--- src/rtl/lutram_march_ctrl.sv ---
// ---------------------------------------------------------------------------
// lutram_march_ctrl
//
// March C- built-in self-test sequencer for a single-port, 1-bit-wide
// distributed RAM (asynchronous read, synchronous write, e.g. RAM256X1S).
// The RAM write clock is clk_i.
//
// Sequence (one element after another, no idle gaps):
//   W0_UP   : 1 cycle/address, write 0
//   R0W1_UP : 2 cycles/address, read expect 0, then write 1
//   R1W0_UP : 2 cycles/address, read expect 1, then write 0
//   R0W1_DN : 2 cycles/address, read expect 0, then write 1
//   R1W0_DN : 2 cycles/address, read expect 1, then write 0
//   R0_DN   : 1 cycle/address, read expect 0
// UP elements walk 0 .. 2^A_WIDTH-1, DN elements walk 2^A_WIDTH-1 .. 0.
//
// Optional feature, macro LUTRAM_MARCH_CHECKERBOARD_EN:
//   when defined, two checkerboard elements (elem_o = 7) follow R0_DN:
//   a write pass with d = addr[0]^addr[1], then a read pass comparing
//   against the same pattern. Requires A_WIDTH >= 2.
//
// Ports:
//   clk_i              test clock, also the RAM WCLK
//   rst_i              asynchronous active-high reset
//   start_i            one-cycle run request (accepted in IDLE/DONE only)
//   busy_o             run in progress
//   done_o             run finished, held until the next accepted start
//   pass_o             valid with done_o: 1 = no mismatches
//   err_count_o        saturating mismatch count of the current/last run
//   first_err_valid_o  at least one mismatch seen this run
//   first_err_addr_o   address of the first mismatch
//   elem_o             current march element (0 in IDLE/DONE)
//   ram_a_o            RAM address
//   ram_d_o            RAM write data
//   ram_we_o           RAM write enable
//   ram_q_i            RAM asynchronous read data
// ---------------------------------------------------------------------------
module lutram_march_ctrl #(
    parameter int A_WIDTH   = 8,
    parameter int ERR_WIDTH = 16
) (
    input  logic                 clk_i,
    input  logic                 rst_i,
    input  logic                 start_i,
    output logic                 busy_o,
    output logic                 done_o,
    output logic                 pass_o,
    output logic [ERR_WIDTH-1:0] err_count_o,
    output logic                 first_err_valid_o,
    output logic [A_WIDTH-1:0]   first_err_addr_o,
    output logic [2:0]           elem_o,
    output logic [A_WIDTH-1:0]   ram_a_o,
    output logic                 ram_d_o,
    output logic                 ram_we_o,
    input  logic                 ram_q_i
);

    // State values 1..6 double as the elem_o encoding.
    typedef enum logic [3:0] {
        ST_IDLE    = 4'd0,
        ST_W0_UP   = 4'd1,
        ST_R0W1_UP = 4'd2,
        ST_R1W0_UP = 4'd3,
        ST_R0W1_DN = 4'd4,
        ST_R1W0_DN = 4'd5,
        ST_R0_DN   = 4'd6,
        ST_DONE    = 4'd7,
        ST_CB      = 4'd8
    } state_t;

    localparam logic [A_WIDTH-1:0] ADDR_MAX = '1;

    state_t               state;
    logic                 phase;     // 0 = read half, 1 = write half of RxWy
    logic                 cb_sub;    // 0 = checkerboard write, 1 = checkerboard read

    state_t               nxt_state;
    logic                 nxt_phase;
    logic                 nxt_sub;
    logic [A_WIDTH-1:0]   nxt_addr;
    logic                 start_acc;
    logic                 rd_en;
    logic                 rd_exp;
    logic                 mismatch;
    logic                 at_last;
    logic [ERR_WIDTH-1:0] nxt_err;

    // -----------------------------------------------------------------------
    // Helper functions
    // -----------------------------------------------------------------------
    function automatic logic is_down(input state_t s);
        return (s == ST_R0W1_DN) || (s == ST_R1W0_DN) || (s == ST_R0_DN);
    endfunction

    function automatic state_t succ(input state_t s);
        case (s)
            ST_W0_UP:   return ST_R0W1_UP;
            ST_R0W1_UP: return ST_R1W0_UP;
            ST_R1W0_UP: return ST_R0W1_DN;
            ST_R0W1_DN: return ST_R1W0_DN;
            ST_R1W0_DN: return ST_R0_DN;
`ifdef LUTRAM_MARCH_CHECKERBOARD_EN
            ST_R0_DN:   return ST_CB;
`else
            ST_R0_DN:   return ST_DONE;
`endif
            default:    return ST_DONE;
        endcase
    endfunction

    function automatic logic [A_WIDTH-1:0] first_addr(input state_t s);
        return is_down(s) ? ADDR_MAX : '0;
    endfunction

    function automatic logic cb_bit(input logic [A_WIDTH-1:0] a);
        return a[0] ^ a[1];
    endfunction

    function automatic logic we_of(input state_t s, input logic ph, input logic sb);
        case (s)
            ST_W0_UP:                                        return 1'b1;
            ST_R0W1_UP, ST_R1W0_UP, ST_R0W1_DN, ST_R1W0_DN: return ph;
            ST_CB:                                           return !sb;
            default:                                         return 1'b0;
        endcase
    endfunction

    function automatic logic d_of(input state_t s, input logic ph, input logic sb,
                                  input logic [A_WIDTH-1:0] a);
        case (s)
            ST_R0W1_UP, ST_R0W1_DN: return ph;
            ST_CB:                  return !sb && cb_bit(a);
            default:                return 1'b0;
        endcase
    endfunction

    function automatic logic [2:0] elem_of(input state_t s);
        logic [3:0] sv;
        sv = s;
        case (s)
            ST_W0_UP, ST_R0W1_UP, ST_R1W0_UP,
            ST_R0W1_DN, ST_R1W0_DN, ST_R0_DN: return sv[2:0];
            ST_CB:                             return 3'd7;
            default:                           return 3'd0;
        endcase
    endfunction

    function automatic logic [ERR_WIDTH-1:0] sat_inc(input logic [ERR_WIDTH-1:0] c);
        return (&c) ? c : c + ERR_WIDTH'(1);
    endfunction

    // -----------------------------------------------------------------------
    // Next-state / compare decode
    // -----------------------------------------------------------------------
    assign at_last = is_down(state) ? (ram_a_o == '0) : (ram_a_o == ADDR_MAX);

    always_comb begin
        nxt_state = state;
        nxt_phase = phase;
        nxt_sub   = cb_sub;
        nxt_addr  = ram_a_o;
        start_acc = 1'b0;
        rd_en     = 1'b0;
        rd_exp    = 1'b0;
        case (state)
            ST_IDLE, ST_DONE: begin
                if (start_i) begin
                    start_acc = 1'b1;
                    nxt_state = ST_W0_UP;
                    nxt_phase = 1'b0;
                    nxt_sub   = 1'b0;
                    nxt_addr  = '0;
                end
            end
            ST_W0_UP, ST_R0_DN: begin
                rd_en  = (state == ST_R0_DN);
                rd_exp = 1'b0;
                if (at_last) begin
                    nxt_state = succ(state);
                    nxt_addr  = first_addr(succ(state));
                    nxt_phase = 1'b0;
                    nxt_sub   = 1'b0;
                end else begin
                    nxt_addr = is_down(state) ? ram_a_o - A_WIDTH'(1) : ram_a_o + A_WIDTH'(1);
                end
            end
            ST_R0W1_UP, ST_R1W0_UP, ST_R0W1_DN, ST_R1W0_DN: begin
                if (!phase) begin
                    rd_en     = 1'b1;
                    rd_exp    = (state == ST_R1W0_UP) || (state == ST_R1W0_DN);
                    nxt_phase = 1'b1;
                end else begin
                    // Address only moves after the write half.
                    nxt_phase = 1'b0;
                    if (at_last) begin
                        nxt_state = succ(state);
                        nxt_addr  = first_addr(succ(state));
                    end else begin
                        nxt_addr = is_down(state) ? ram_a_o - A_WIDTH'(1) : ram_a_o + A_WIDTH'(1);
                    end
                end
            end
`ifdef LUTRAM_MARCH_CHECKERBOARD_EN
            ST_CB: begin
                rd_en  = cb_sub;
                rd_exp = cb_bit(ram_a_o);
                if (at_last) begin
                    nxt_addr = '0;
                    if (cb_sub) begin
                        nxt_state = ST_DONE;
                        nxt_sub   = 1'b0;
                    end else begin
                        nxt_sub = 1'b1;
                    end
                end else begin
                    nxt_addr = ram_a_o + A_WIDTH'(1);
                end
            end
`endif
            default: begin
                nxt_state = ST_IDLE;
                nxt_addr  = '0;
                nxt_phase = 1'b0;
                nxt_sub   = 1'b0;
            end
        endcase
    end

    // Read data is sampled at the edge that ends the read cycle.
    assign mismatch = rd_en && (ram_q_i != rd_exp);
    assign nxt_err  = mismatch ? sat_inc(err_count_o) : err_count_o;

    // -----------------------------------------------------------------------
    // State and registered outputs
    // -----------------------------------------------------------------------
    always_ff @(posedge clk_i or posedge rst_i) begin
        if (rst_i) begin
            state             <= ST_IDLE;
            phase             <= 1'b0;
            cb_sub            <= 1'b0;
            ram_a_o           <= '0;
            ram_we_o          <= 1'b0;
            ram_d_o           <= 1'b0;
            elem_o            <= 3'd0;
            busy_o            <= 1'b0;
            done_o            <= 1'b0;
            pass_o            <= 1'b0;
            err_count_o       <= '0;
            first_err_valid_o <= 1'b0;
            first_err_addr_o  <= '0;
        end else begin
            state    <= nxt_state;
            phase    <= nxt_phase;
            cb_sub   <= nxt_sub;
            ram_a_o  <= nxt_addr;
            // RAM controls are precomputed from the next state so they are
            // plain flops when the RAM sees them.
            ram_we_o <= we_of(nxt_state, nxt_phase, nxt_sub);
            ram_d_o  <= d_of(nxt_state, nxt_phase, nxt_sub, nxt_addr);
            elem_o   <= elem_of(nxt_state);
            if (start_acc) begin
                busy_o            <= 1'b1;
                done_o            <= 1'b0;
                pass_o            <= 1'b0;
                err_count_o       <= '0;
                first_err_valid_o <= 1'b0;
                first_err_addr_o  <= '0;
            end else begin
                err_count_o <= nxt_err;
                if (mismatch && !first_err_valid_o) begin
                    first_err_valid_o <= 1'b1;
                    first_err_addr_o  <= ram_a_o;
                end
                // pass_o must include a mismatch on the very last read.
                if ((nxt_state == ST_DONE) && (state != ST_DONE)) begin
                    busy_o <= 1'b0;
                    done_o <= 1'b1;
                    pass_o <= (nxt_err == '0);
                end
            end
        end
    end

endmodule

--- config.mk ---
export PLATFORM = ihp-sg13g2
export DESIGN_NAME = lutram_march_ctrl
export DESIGN_NICKNAME = d
export VERILOG_FILES = /design/src/rtl/lutram_march_ctrl.sv
export SDC_FILE = /design/constraint.sdc
export NUM_CORES = 1
export LEC_CHECK = 0
export ABC_AREA = 1
export BUFFER_PORTS_ARGS = -buffer_cell sg13g2_buf_4
export CAP_MARGIN = 10
export CORE_MARGIN = 20
export CORE_UTILIZATION = 50
export CTS_CLUSTER_SIZE = 5
export DETAILED_ROUTE_END_ITERATION = 10
export PLACE_DENSITY = 0.79
export SKIP_LAST_GASP = 1
export SLEW_MARGIN = 10
export SYNTH_ARGS = -nofsm -noshare
export SYNTH_HDL_FRONTEND = slang
export SYNTH_SLANG_ARGS = --single-unit
--- constraint.sdc ---
create_clock -name clk_i -period 2 [get_ports clk_i]
set_clock_uncertainty 0.05 [all_clocks]
set_input_delay 0.6 -clock clk_i [delete_from_list [all_inputs] [get_ports clk_i]]
set_output_delay 0.6 -clock clk_i [all_outputs]
set_load 0.03 [all_outputs]
==> summary.md, run 1 <==
| Metric | Value |
|---|---|
| Outcome | `finished clean` |
| Leakage | `221.5 nW` |
| TritonRoute pass-1 iters | `4` |
| Port bufs | `44` |
| Synth Net Count | `343` |
| Vias in the first global route | `2465` |
| Min cycle time layout | `1.898 ns` |
| Clock transition at path regs | `0.04 ns` |
| Clock sink count | `45` |
| CP Launch Type | `flip-flop` |
| Cells after Synth | `339` |
| Final WL | `9.358 mm` |
| Drt initial violations | `122` |
| Seq cells post-synth | `45` |
| Final Setup Violations | `0` |
| Crit-path cells | `xor2_1 > nand2_2 > nor2_2 > xnor2_1 > nand2_2 > nor2_2 > nand3_1 > nand2_1 > nand2_1 > nor2_1 > nand2_1 > nor2_2 > nand2_1 > nor2_1 > nand2_1 > nand2_1` |
| Register area share after synthesis | `47.48%` |
| Hold Path Class | `reg2reg` |
| Core area | `8709 um^2` |
| GP Congestion | `0.4916` |
| Global-route wire length before repair | `14.79 mm` |
| H-tree depth | `3` |
| Comb power frac | `39.7%` |
| GRT Total Usage | `7.138%` |
| Distinct cells, synth | `24` |
| Critical path's top delay family | `simple AND/OR/NAND/NOR gates` |
| Maximum VDD drop | `0.004664 V` |
| Area of the multi-input gates | `2154 um^2` |
| Clk pwr share | `11.0%` |
| Max Clk Rate | `526.8 MHz` |
| Fin. Hold Viols | `0` |
| Max Cap Viol | `0` |
| Routed vias | `2482` |
| Slew @ Worst Pin | `0.3260 ns` |
| Fillers | `455` |
| Clock Latency Late Sink | `0.23 ns` |
| Syn_area_per_cell | `13.70 um^2` |
| Die Y | `136.4 um` |
| Place WS | `0.09050 ns` |
| Req. time, crit path | `2.06 ns` |
| Net Sw Frac | `33.25%` |
| Share of cells above drive strength 1 | `17.88%` |
| WP data arrival | `1.96 ns` |
| Seq. cell area | `2208 um^2` |
| Die width | `136.4 um` |
| Die ar. | `18600 um^2` |
| Internal | `2.185 mW` |
| Sequential share of power | `49.3%` |
| # Taps | `0` |
| Relative slew slack | `87.00%` |
| Net Sw Power | `1.088 mW` |
| Post-route DRC | `0` |
| Gr ovfl total | `0` |
| Post-route ant nets | `0` |
| Wire length per cell | `22.02 um` |
| Initial antenna violation count | `0` |
| CP max stage cell | `dfrbpq_1` |
| Via density | `5.840` |
| NumNets Final | `428` |
| Critical setup path kind | `reg2reg` |
| Post-synth top flop | `dfrbpq_1` |
| CTS Hold Buffers Added | `0` |
| CP most frequent cell | `nand2_1` |
| CP bufs+invs | `0` |
| Ant diodes | `0` |
| Crit path largest cell delay | `0.25 ns` |
| Clock Tree Buf Depth | `2` |
| CTS buffer count | `9` |
| Share of the clock period used by the worst path | `94.92%` |
| I/O pins | `45` |
| CTS root buffer | `buf_4` |
| TritonCTS clock tree | `built` |
| WHS | `0.2459 ns` |
| Largest net degree at the start of global routing | `9` |
| Post-detail-place hpwl | `7.387 mm` |
| Critical path endpoint category | `flip-flop` |
| Row cnt | `24` |
| Power per cell area | `575.4 nW/um^2` |
| Final worst slack | `0.1017 ns` |
| Post-route core utilization | `65.33%` |
| Yosys warnings | `1` |
| Max Transition Viols Final | `0` |
| Area Overhead vs Synth | `22.55%` |
| Synthesized cell area | `4643 um^2` |
| Pins over their fanout limit | `0` |
| Crit path max fanout | `5` |
| Initial Utilization | `53.31%` |
-- power by group through the flow --
stage               sequential (mW)  clock [mW]  combinational [mW]
floorplan                      1.73           0               0.696
global placement               1.63           0                1.22
detailed placement             1.63           0                1.24
CTS                            1.61       0.376                1.25
global route                   1.63       0.402                1.44
finish                         1.61       0.360                1.30
-- registers in the layout, summed over array words and instances (netlist names) --
name / count
ram_d_o: 1
err_count_o: 16
elem_o: 3
first_err_valid_o: 1
phase: 1
done_o: 1
busy_o: 1
state: 3
ram_a_o: 8
ram_we_o: 1
first_err_addr_o: 8
pass_o: 1
-- cell families (layout without fill, tap and decap cells) --
family                 after synthesis  in the layout  share of synthesized area, %
AND/OR/NAND/NOR                    173            173                         30.29
AO/OA/AOI/OAI                       59             59                         11.80
buffers and inverters               50            136                         6.682
flip-flops                          45             45                         47.48
XOR/XNOR                            12             12                         3.752
-- cell type report --
class                      count  share of cell area, %
inverter                      43                  4.114
multi-input combinational    244                  37.85
clock inverter                 3                 0.2870
clock buffer                   9                  2.296
sequential                    45                  38.81
timing repair buffer          81                  16.65
-- worst reg2reg max path, stage delays in order (launching register included) --
cell and delay [ns]:
dfrbpq_1 0.25, xor2_1 0.21, nand2_2 0.12, nor2_2 0.08, xnor2_1 0.15, nand2_2 0.10, nor2_2 0.13, nand3_1 0.15
nand2_1 0.10, nand2_1 0.06, nor2_1 0.07, nand2_1 0.07, nor2_2 0.05, nand2_1 0.05, nor2_1 0.06, nand2_1 0.06
nand2_1 0.03
-- layer usage --
| layer | wire, um | track usage [%] | vias to the layer above |
|---|---|---|---|
| Metal1 | - | - | 1302 |
| Metal2 | 5045 | 18.01 | 1099 |
| Metal3 | 4021 | 11.29 | 79 |
| Metal4 | 281 | 0.05152 | 2 |
| Metal5 | 9 | 0 | - |
-- synth_stat cells (5+ instances only) --
| cell type | number | area share (%) |
|---|---|---|
| nor3_1 | 9 | 1.8 |
| nor2_2 | 5 | 1.2 |
| nor2_1 | 30 | 4.7 |
| dfrbpq_1 | 45 | 47 |
| o21ai_1 | 25 | 4.9 |
| xor2_1 | 5 | 1.6 |
| a21oi_1 | 29 | 5.7 |
| inv_1 | 43 | 5.0 |
| nand2b_1 | 16 | 3.1 |
| nand3_1 | 27 | 5.3 |
| nand2_1 | 74 | 12 |
| xnor2_1 | 7 | 2.2 |
-- final timing paths --
| check | from | to | slack, ns | cells past startpoint |
|---|---|---|---|---|
| worst max-delay path | state[2]$_DFF_PP0_ | pass_o$_DFFE_PP0P_ | 0.10 | 16 |
| worst min-delay path | first_err_addr_o[1]$_DFFE_PP0P_ | first_err_addr_o[1]$_DFFE_PP0P_ | 0.25 | 2 |
| worst max register to register | state[2]$_DFF_PP0_ | pass_o$_DFFE_PP0P_ | 0.10 | 16 |
| worst min register to register | first_err_addr_o[1]$_DFFE_PP0P_ | first_err_addr_o[1]$_DFFE_PP0P_ | 0.25 | 2 |
| max in group asynchronous | rst_i | first_err_addr_o[2]$_DFFE_PP0P_ | 0.87 | 4 |
| min in group asynchronous | rst_i | err_count_o[10]$_DFF_PP0_ | 0.75 | 2 |
-- layout by cell type, fill, tap and decap left out --
master	n
a21o_1	2
a21oi_1	29
a22oi_1	3
and2_1	1
buf_1	31
buf_2	4
buf_4	53
buf_8	2
dfrbpq_1	43
dfrbpq_2	2
inv_1	46
nand2_1	71
nand2_2	6
nand2b_1	16
nand3_1	27
nand3b_1	1
nand4_1	3
nor2_1	27
nor2_2	8
nor2b_1	2
nor2b_2	1
nor3_1	9
nor4_1	1
o21ai_1	25
xnor2_1	7
xor2_1	5
-- stage by stage --
stage / cells / instance area [um^2] / setup TNS [ns] / power, mW
global placement: 403 / 5438 / 0 / 2.846
finish: 425 / 5690 / 0 / 3.274
global route: 425 / 5690 / -0.06035 / 3.470
detailed placement: 403 / 5438 / 0 / 2.870
floorplan: 339 / 4643 / 0 / 2.431
CTS: 415 / 5585 / 0 / 3.240
-- repair_timing --
item	in CTS	in global routing
endpoints found under the setup margin	0	18
gates resized for setup	0	11
setup buffers	0	10
Note: power is estimated with default switching activity, not from simulation.
==> run 2: changes to the inputs <==
--- a/config.mk
+++ b/config.mk
@@ -6,15 +6,16 @@
 export NUM_CORES = 1
 export LEC_CHECK = 0
 export ABC_AREA = 1
-export BUFFER_PORTS_ARGS = -buffer_cell sg13g2_buf_4
 export CAP_MARGIN = 10
 export CORE_MARGIN = 20
 export CORE_UTILIZATION = 50
 export CTS_CLUSTER_SIZE = 5
 export DETAILED_ROUTE_END_ITERATION = 10
-export PLACE_DENSITY = 0.79
+export DONT_BUFFER_PORTS = 1
+export PLACE_DENSITY = 0.73
+export RECOVER_POWER = 50
 export SKIP_LAST_GASP = 1
-export SLEW_MARGIN = 10
+export SLEW_MARGIN = 20
 export SYNTH_ARGS = -nofsm -noshare
 export SYNTH_HDL_FRONTEND = slang
 export SYNTH_SLANG_ARGS = --single-unit
==> run 2 against run 1 <==
Compared with the run above:
- hold slack better by 0.080 ns
- clock-buffer cell count unchanged
- sequential share of layout area up 4.6 points
==> summary.md, run 2 (synthesized netlist as in run 1, its figures left out) <==
| Metric | Value |
|---|---|
| Largest net degree at the start of global routing | `9` |
| CTS buffer count | `9` |
| Req. time, crit path | `2.07 ns` |
| Post-route DRC | `0` |
| Critical setup path kind | `reg2reg` |
| Commonest cells after routing, fill and taps aside | `nand2_1 (71), inv_1 (45), dfrbpq_1 (45)` |
| Port bufs | `0` |
| Metal4 wire length | `189 um` |
| Seq. cell area | `2205 um^2` |
| Net Sw Frac | `34.77%` |
| WP data arrival | `1.94 ns` |
| Area of the multi-input gates | `2159 um^2` |
| Clock Tree Buf Depth | `2` |
| Post-detail-place hpwl | `7.137 mm` |
| Die Y | `136.4 um` |
| Fin. Hold Viols | `0` |
| TritonCTS clock tree | `built` |
| Place WS | `0.1042 ns` |
| RSZ-0062 raised after global routing | `yes` |
| Die width | `136.4 um` |
| Post-route ant nets | `0` |
| Final Setup Violations | `0` |
| Largest regs | `err_count_o: 16 flops, first_err_addr_o: 8 flops, ram_a_o: 8 flops` |
| Crit path max fanout | `5` |
| CTS root buffer | `buf_4` |
| TritonRoute pass-1 iters | `4` |
| Net Sw Power | `1.077 mW` |
| GRT Total Usage | `6.965%` |
| Max layer used | `Metal5` |
| Comb power frac | `33.0%` |
| Outcome | `finished clean` |
| Leading cell type in the layout, fill and taps excluded | `nand2_1` |
| Vias in the first global route | `2302` |
| Ant diodes | `0` |
| Routed vias | `2333` |
| Min cycle time layout | `1.869 ns` |
| Wire length per cell | `23.38 um` |
| Internal | `2.021 mW` |
| Global-route wire length before repair | `14.17 mm` |
| Clock sink count | `45` |
| Final worst slack | `0.1312 ns` |
| Tot Pwr | `3.098 mW` |
| Sequential share of power | `54.9%` |
| Metal3 wire len | `4.142 mm` |
| Gr ovfl total | `0` |
| # Taps | `0` |
| I/O pins | `45` |
| Hold Path Class | `reg2reg` |
| WHS | `0.3254 ns` |
| GP Congestion | `0.4812` |
| Leakage | `242.0 nW` |
| Critical path endpoint category | `flip-flop` |
| Max Cap Viol | `0` |
| Die ar. | `18600 um^2` |
| Drt initial violations | `124` |
| Number of flip-flops under the largest register name | `16` |
| Pins over their fanout limit | `0` |
| Initial antenna violation count | `0` |
| Biggest register | `err_count_o` |
| Clock transition at path regs | `0.05 ns` |
| Area Overhead vs Synth | `9.340%` |
| Post-route core utilization | `58.29%` |
| Share of cells above drive strength 1 | `6.941%` |
| CTS Hold Buffers Added | `0` |
| Relative slew slack | `87.74%` |
| DRT Metal2 WL | `4.758 mm` |
| Row cnt | `24` |
| Share of the clock period used by the worst path | `93.44%` |
| Core area | `8709 um^2` |
| Hold_sp | `ram_a_o[6]$_DFFE_PP0P_` |
| Crit Reg-Reg Startpoint | `state[1]$_DFF_PP0_` |
| Fillers | `518` |
| NumNets Final | `392` |
| Max Transition Viols Final | `0` |
| Power per cell area | `610.3 nW/um^2` |
| CP Launch Type | `flip-flop` |
| Max Clk Rate | `535.1 MHz` |
| Initial Utilization | `53.31%` |
| H-tree depth | `3` |
| Setup crit start | `state[1]$_DFF_PP0_` |
| Final WL | `9.094 mm` |
| Maximum VDD drop | `0.01029 V` |
| Clk pwr share | `12.1%` |
| Slew @ Worst Pin | `0.3074 ns` |
| Via density | `5.997` |
| Clock Latency Late Sink | `0.24 ns` |
==> run 2: cell count changes in the layout (fill, tap and decap cells not counted), sizes merged <==
cell  previous run  this run
buf             90        54
==> run 2: cell type report <==
cell class | count | share of cell area (%)
Clock inverter | 3 | 0.3217
Inverter | 43 | 4.646
Multi-Input combinational cell | 244 | 42.53
Sequential cell | 45 | 43.42
Clock buffer | 9 | 2.573
Timing Repair Buffer | 45 | 6.505
==> run 2: timing repair <==
action / in CTS / in global routing
resized for setup: 0 / 10
setup buffers: 0 / 8
hold endpoints to repair: 0 / 0
endpoints found under the setup margin: 0 / 14
==> run 2: worst paths after layout <==
kind / depth (start not counted) / slack (ns) / end
setup / recovery: 18 / 0.13 / pass_o$_DFFE_PP0P_
hold reg to reg: 2 / 0.33 / first_err_addr_o[6]$_DFFE_PP0P_
hold / removal: 2 / 0.33 / first_err_addr_o[6]$_DFFE_PP0P_
max in group asynchronous: 3 / 0.76 / ram_a_o[4]$_DFFE_PP0P_
min in group asynchronous: 1 / 0.60 / err_count_o[3]$_DFF_PP0_
setup reg to reg: 18 / 0.13 / pass_o$_DFFE_PP0P_
==> run 2: layer usage <==
metal / track usage [%] / vias to the layer above
Metal5: 0 / -
Metal4: 0 / 2
Metal3: 11.24 / 52
Metal2: 17.34 / 1037
Metal1: - / 1242
==> run 2: power by group through the flow <==
stage	sequential, mW	clock [mW]	combinational [mW]
floorplan	1.73	0	0.696
global placement	1.72	0	0.970
detailed placement	1.72	0	0.995
CTS	1.71	0.379	0.995
global route	1.72	0.409	1.15
finish	1.70	0.374	1.02
==> run 2: worst max-delay path, stage by stage, from the launching register on <==
cell and delay, ns:
dfrbpq_1 0.19, buf_2 0.10, xor2_1 0.14, nand2_2 0.10
nor2_2 0.08, xnor2_1 0.11, buf_1 0.10, nand3_1 0.12
nor2_2 0.12, nand2_2 0.07, nor2_2 0.09, nand2_1 0.06
nand2_1 0.06, nand2_2 0.06, nor2_2 0.06, nand2_1 0.05
nor2_1 0.08, nand2_1 0.07, nand2_1 0.03
==> run 2: through the flow <==
stage	instances	area, um^2	TNS [ns]
final	389	5077	0
after global routing	389	5077	-0.05614
after CTS	381	4991	0
after detailed placement	369	4844	0
after global placement	369	4844	0
after floorplan	339	4643	0
==> run 3: changes to the inputs <==
--- a/config.mk
+++ b/config.mk
@@ -9,6 +9,7 @@
 export CAP_MARGIN = 10
 export CORE_MARGIN = 20
 export CORE_UTILIZATION = 50
+export CTS_BUF_LIST = sg13g2_buf_8 sg13g2_buf_16
 export CTS_CLUSTER_SIZE = 5
 export DETAILED_ROUTE_END_ITERATION = 10
 export DONT_BUFFER_PORTS = 1
==> run 3 against run 2 <==
Compared with the run above:
- cell count stayed put
- utilization is 0.96 points higher
- power is 6.4% higher
- via count is 0.34% higher
- global-route usage is 0.067 points lower
- clock-buffer cell count stayed put
- die area stayed put
- fmax hardly changed
- critical path type unchanged
- largest cell class unchanged
- largest power group unchanged
==> summary.md, run 3 (synthesized netlist as in run 1, its figures left out) <==
| Metric | Value |
|---|---|
| Outcome | `finished clean` |
| Power per cell area | `638.8 nW/um^2` |
| Via density | `6.018` |
| Max Clk Rate | `535.2 MHz` |
| Routed vias | `2341` |
| Initial antenna violation count | `0` |
| Final TNS setup | `0 ns` |
| CP Launch Type | `flip-flop` |
| Fin. Hold Viols | `0` |
| Max Transition Viols Final | `0` |
| DRT Metal2 WL | `4.637 mm` |
| Final Setup Violations | `0` |
| Min cycle time layout | `1.869 ns` |
| Metal4 wire length | `335 um` |
| Post-route ant nets | `0` |
| GP Congestion | `0.4812` |
| Crit Reg-Reg Startpoint | `state[1]$_DFF_PP0_` |
| Net Sw Frac | `33.51%` |
| Biggest register | `err_count_o` |
| Largest regs | `err_count_o: 16 flops, first_err_addr_o: 8 flops, ram_a_o: 8 flops` |
| Port bufs | `0` |
| Initial Utilization | `53.31%` |
| Crit path max fanout | `6` |
| Relative slew slack | `87.67%` |
| Final WL | `9.104 mm` |
| # Taps | `0` |
| Wire length per cell | `23.40 um` |
| Ant diodes | `0` |
| Hold Path Class | `reg2reg` |
| Number of flip-flops under the largest register name | `16` |
| Clock Tree Buf Depth | `2` |
| I/O pins | `45` |
| Area after DPL | `4844 um^2` |
| Reg2reg end | `pass_o$_DFFE_PP0P_` |
| Internal | `2.191 mW` |
| Die width | `136.4 um` |
| Clock sink count | `45` |
| Pins over their fanout limit | `0` |
| TritonRoute pass-1 iters | `4` |
| H-tree depth | `3` |
| Sequential share of power | `51.8%` |
| Clock Latency Late Sink | `0.18 ns` |
| CTS buffer count | `9` |
| Clk pwr share | `17.2%` |
| Comb power frac | `31.0%` |
| Share of the clock period used by the worst path | `93.43%` |
| Leakage | `240.9 nW` |
| Core area | `8709 um^2` |
| Setup crit end | `pass_o$_DFFE_PP0P_` |
| Placed cells | `369` |
| Global-route wire length before repair | `14.11 mm` |
| CTS root buffer | `buf_8` |
| Setup crit start | `state[1]$_DFF_PP0_` |
| Critical path endpoint category | `flip-flop` |
| Gr ovfl total | `0` |
| Req. time, crit path | `2.00 ns` |
| Max Cap Viol | `0` |
| Commonest cells after routing, fill and taps aside | `nand2_1 (71), inv_1 (45), dfrbpq_1 (45)` |
| Post-detail-place hpwl | `7.137 mm` |
| WP data arrival | `1.87 ns` |
| GRT Total Usage | `6.898%` |
| Die ar. | `18600 um^2` |
| Vias in the first global route | `2297` |
| Leading cell type in the layout, fill and taps excluded | `nand2_1` |
| Worst R2R Setup Slack | `0.13 ns` |
| Net Sw Power | `1.105 mW` |
| Area Overhead vs Synth | `11.14%` |
| Largest net degree at the start of global routing | `9` |
| CTS Hold Buffers Added | `0` |
| Post-route DRC | `0` |
| Drt initial violations | `146` |
| Slew @ Worst Pin | `0.3091 ns` |
| Critical setup path kind | `reg2reg` |
| NumNets Final | `392` |
| Metal3 wire len | `4.124 mm` |
| Die Y | `136.4 um` |
| Post-route cell area | `5160 um^2` |
| Share of cells above drive strength 1 | `7.198%` |
| RSZ-0062 raised after global routing | `yes` |
| Maximum VDD drop | `0.01035 V` |
| TritonCTS clock tree | `built` |
| Row cnt | `24` |
| Post-route core utilization | `59.25%` |
| Clock transition at path regs | `0.03 ns` |
| Non-filler instance count after layout | `389` |
| Reg2reg path depth | `15` |
==> run 3: cell count changes in the layout (fill, tap and decap cells not counted) <==
cell and change:
buf_8 +9, buf_4 -9, buf_1 -1, buf_2 +1
==> run 3: cell type report <==
cell class | instances | area, um^2
clock inverter | 3 | 16.33
inverter | 43 | 235.9
clock buffer | 9 | 212.3
sequential | 45 | 2205
multi-input combinational | 244 | 2159
timing repair buffer | 45 | 332.0
fill | 504 | 3549
==> run 3: how the worst min path moves through the flow <==
| stage | start | endpoint | slack (ns) | depth (start not counted) |
|---|---|---|---|---|
| floorplan | first_err_addr_o[0]$_DFFE_PP0P_ | first_err_addr_o[0]$_DFFE_PP0P_ | 0.31 | 2 |
| global placement | ram_a_o[6]$_DFFE_PP0P_ | first_err_addr_o[6]$_DFFE_PP0P_ | 0.30 | 2 |
| detailed placement | ram_a_o[6]$_DFFE_PP0P_ | first_err_addr_o[6]$_DFFE_PP0P_ | 0.31 | 2 |
| CTS | ram_a_o[6]$_DFFE_PP0P_ | first_err_addr_o[6]$_DFFE_PP0P_ | 0.32 | 2 |
| global route | first_err_addr_o[0]$_DFFE_PP0P_ | first_err_addr_o[0]$_DFFE_PP0P_ | 0.35 | 2 |
| finish | ram_a_o[6]$_DFFE_PP0P_ | first_err_addr_o[6]$_DFFE_PP0P_ | 0.32 | 2 |
==> run 3: repair_timing <==
item,CTS,global route
setup endpoints to repair,0,12
setup buffers,0,8
gates resized for setup,0,10
==> run 3: power by group through the flow <==
stage	clock [mW]	sequential, mW	combinational, mW
6_report	0.566	1.71	1.02
5_1_grt	0.601	1.73	1.15
4_1_cts	0.574	1.71	0.995
3_5_place_dp	0	1.72	0.995
3_3_place_gp	0	1.72	0.970
2_1_floorplan	0	1.73	0.696
==> run 3: stage by stage <==
step / total power [mW] / worst slack, ns / hold WS [ns]
2_1_floorplan: 2.431 / 0.1548 / 0.3117
3_3_place_gp: 2.692 / 0.1251 / 0.3002
3_5_place_dp: 2.717 / 0.1042 / 0.3133
4_1_cts: 3.284 / 0.08627 / 0.3160
5_1_grt: 3.485 / -0.05017 / 0.3509
6_report: 3.296 / 0.1315 / 0.3221
==> run 3: routing by layer <==
metal | up-vias | global-route usage [%] | share of wire, %
Metal3 | 57 | 11.18 | 45
Metal2 | 1045 | 17.10 | 51
Metal4 | 2 | 0 | 3.7
Metal1 | 1237 | - | -
Metal5 | - | 0 | 0.077
==> run 3: critical path, stage by stage (launching register included) <==
cell      delay, ns
dfrbpq_1       0.18
buf_2          0.10
xor2_1         0.14
nand2_2        0.10
nor2_2         0.08
xnor2_1        0.11
nand2_1        0.10
nor2_2         0.14
nand3_1        0.16
xor2_1         0.15
nand2_1        0.08
nor2_1         0.08
nand3_1        0.08
nor2_1         0.10
nand2_1        0.07
nand2_1        0.04
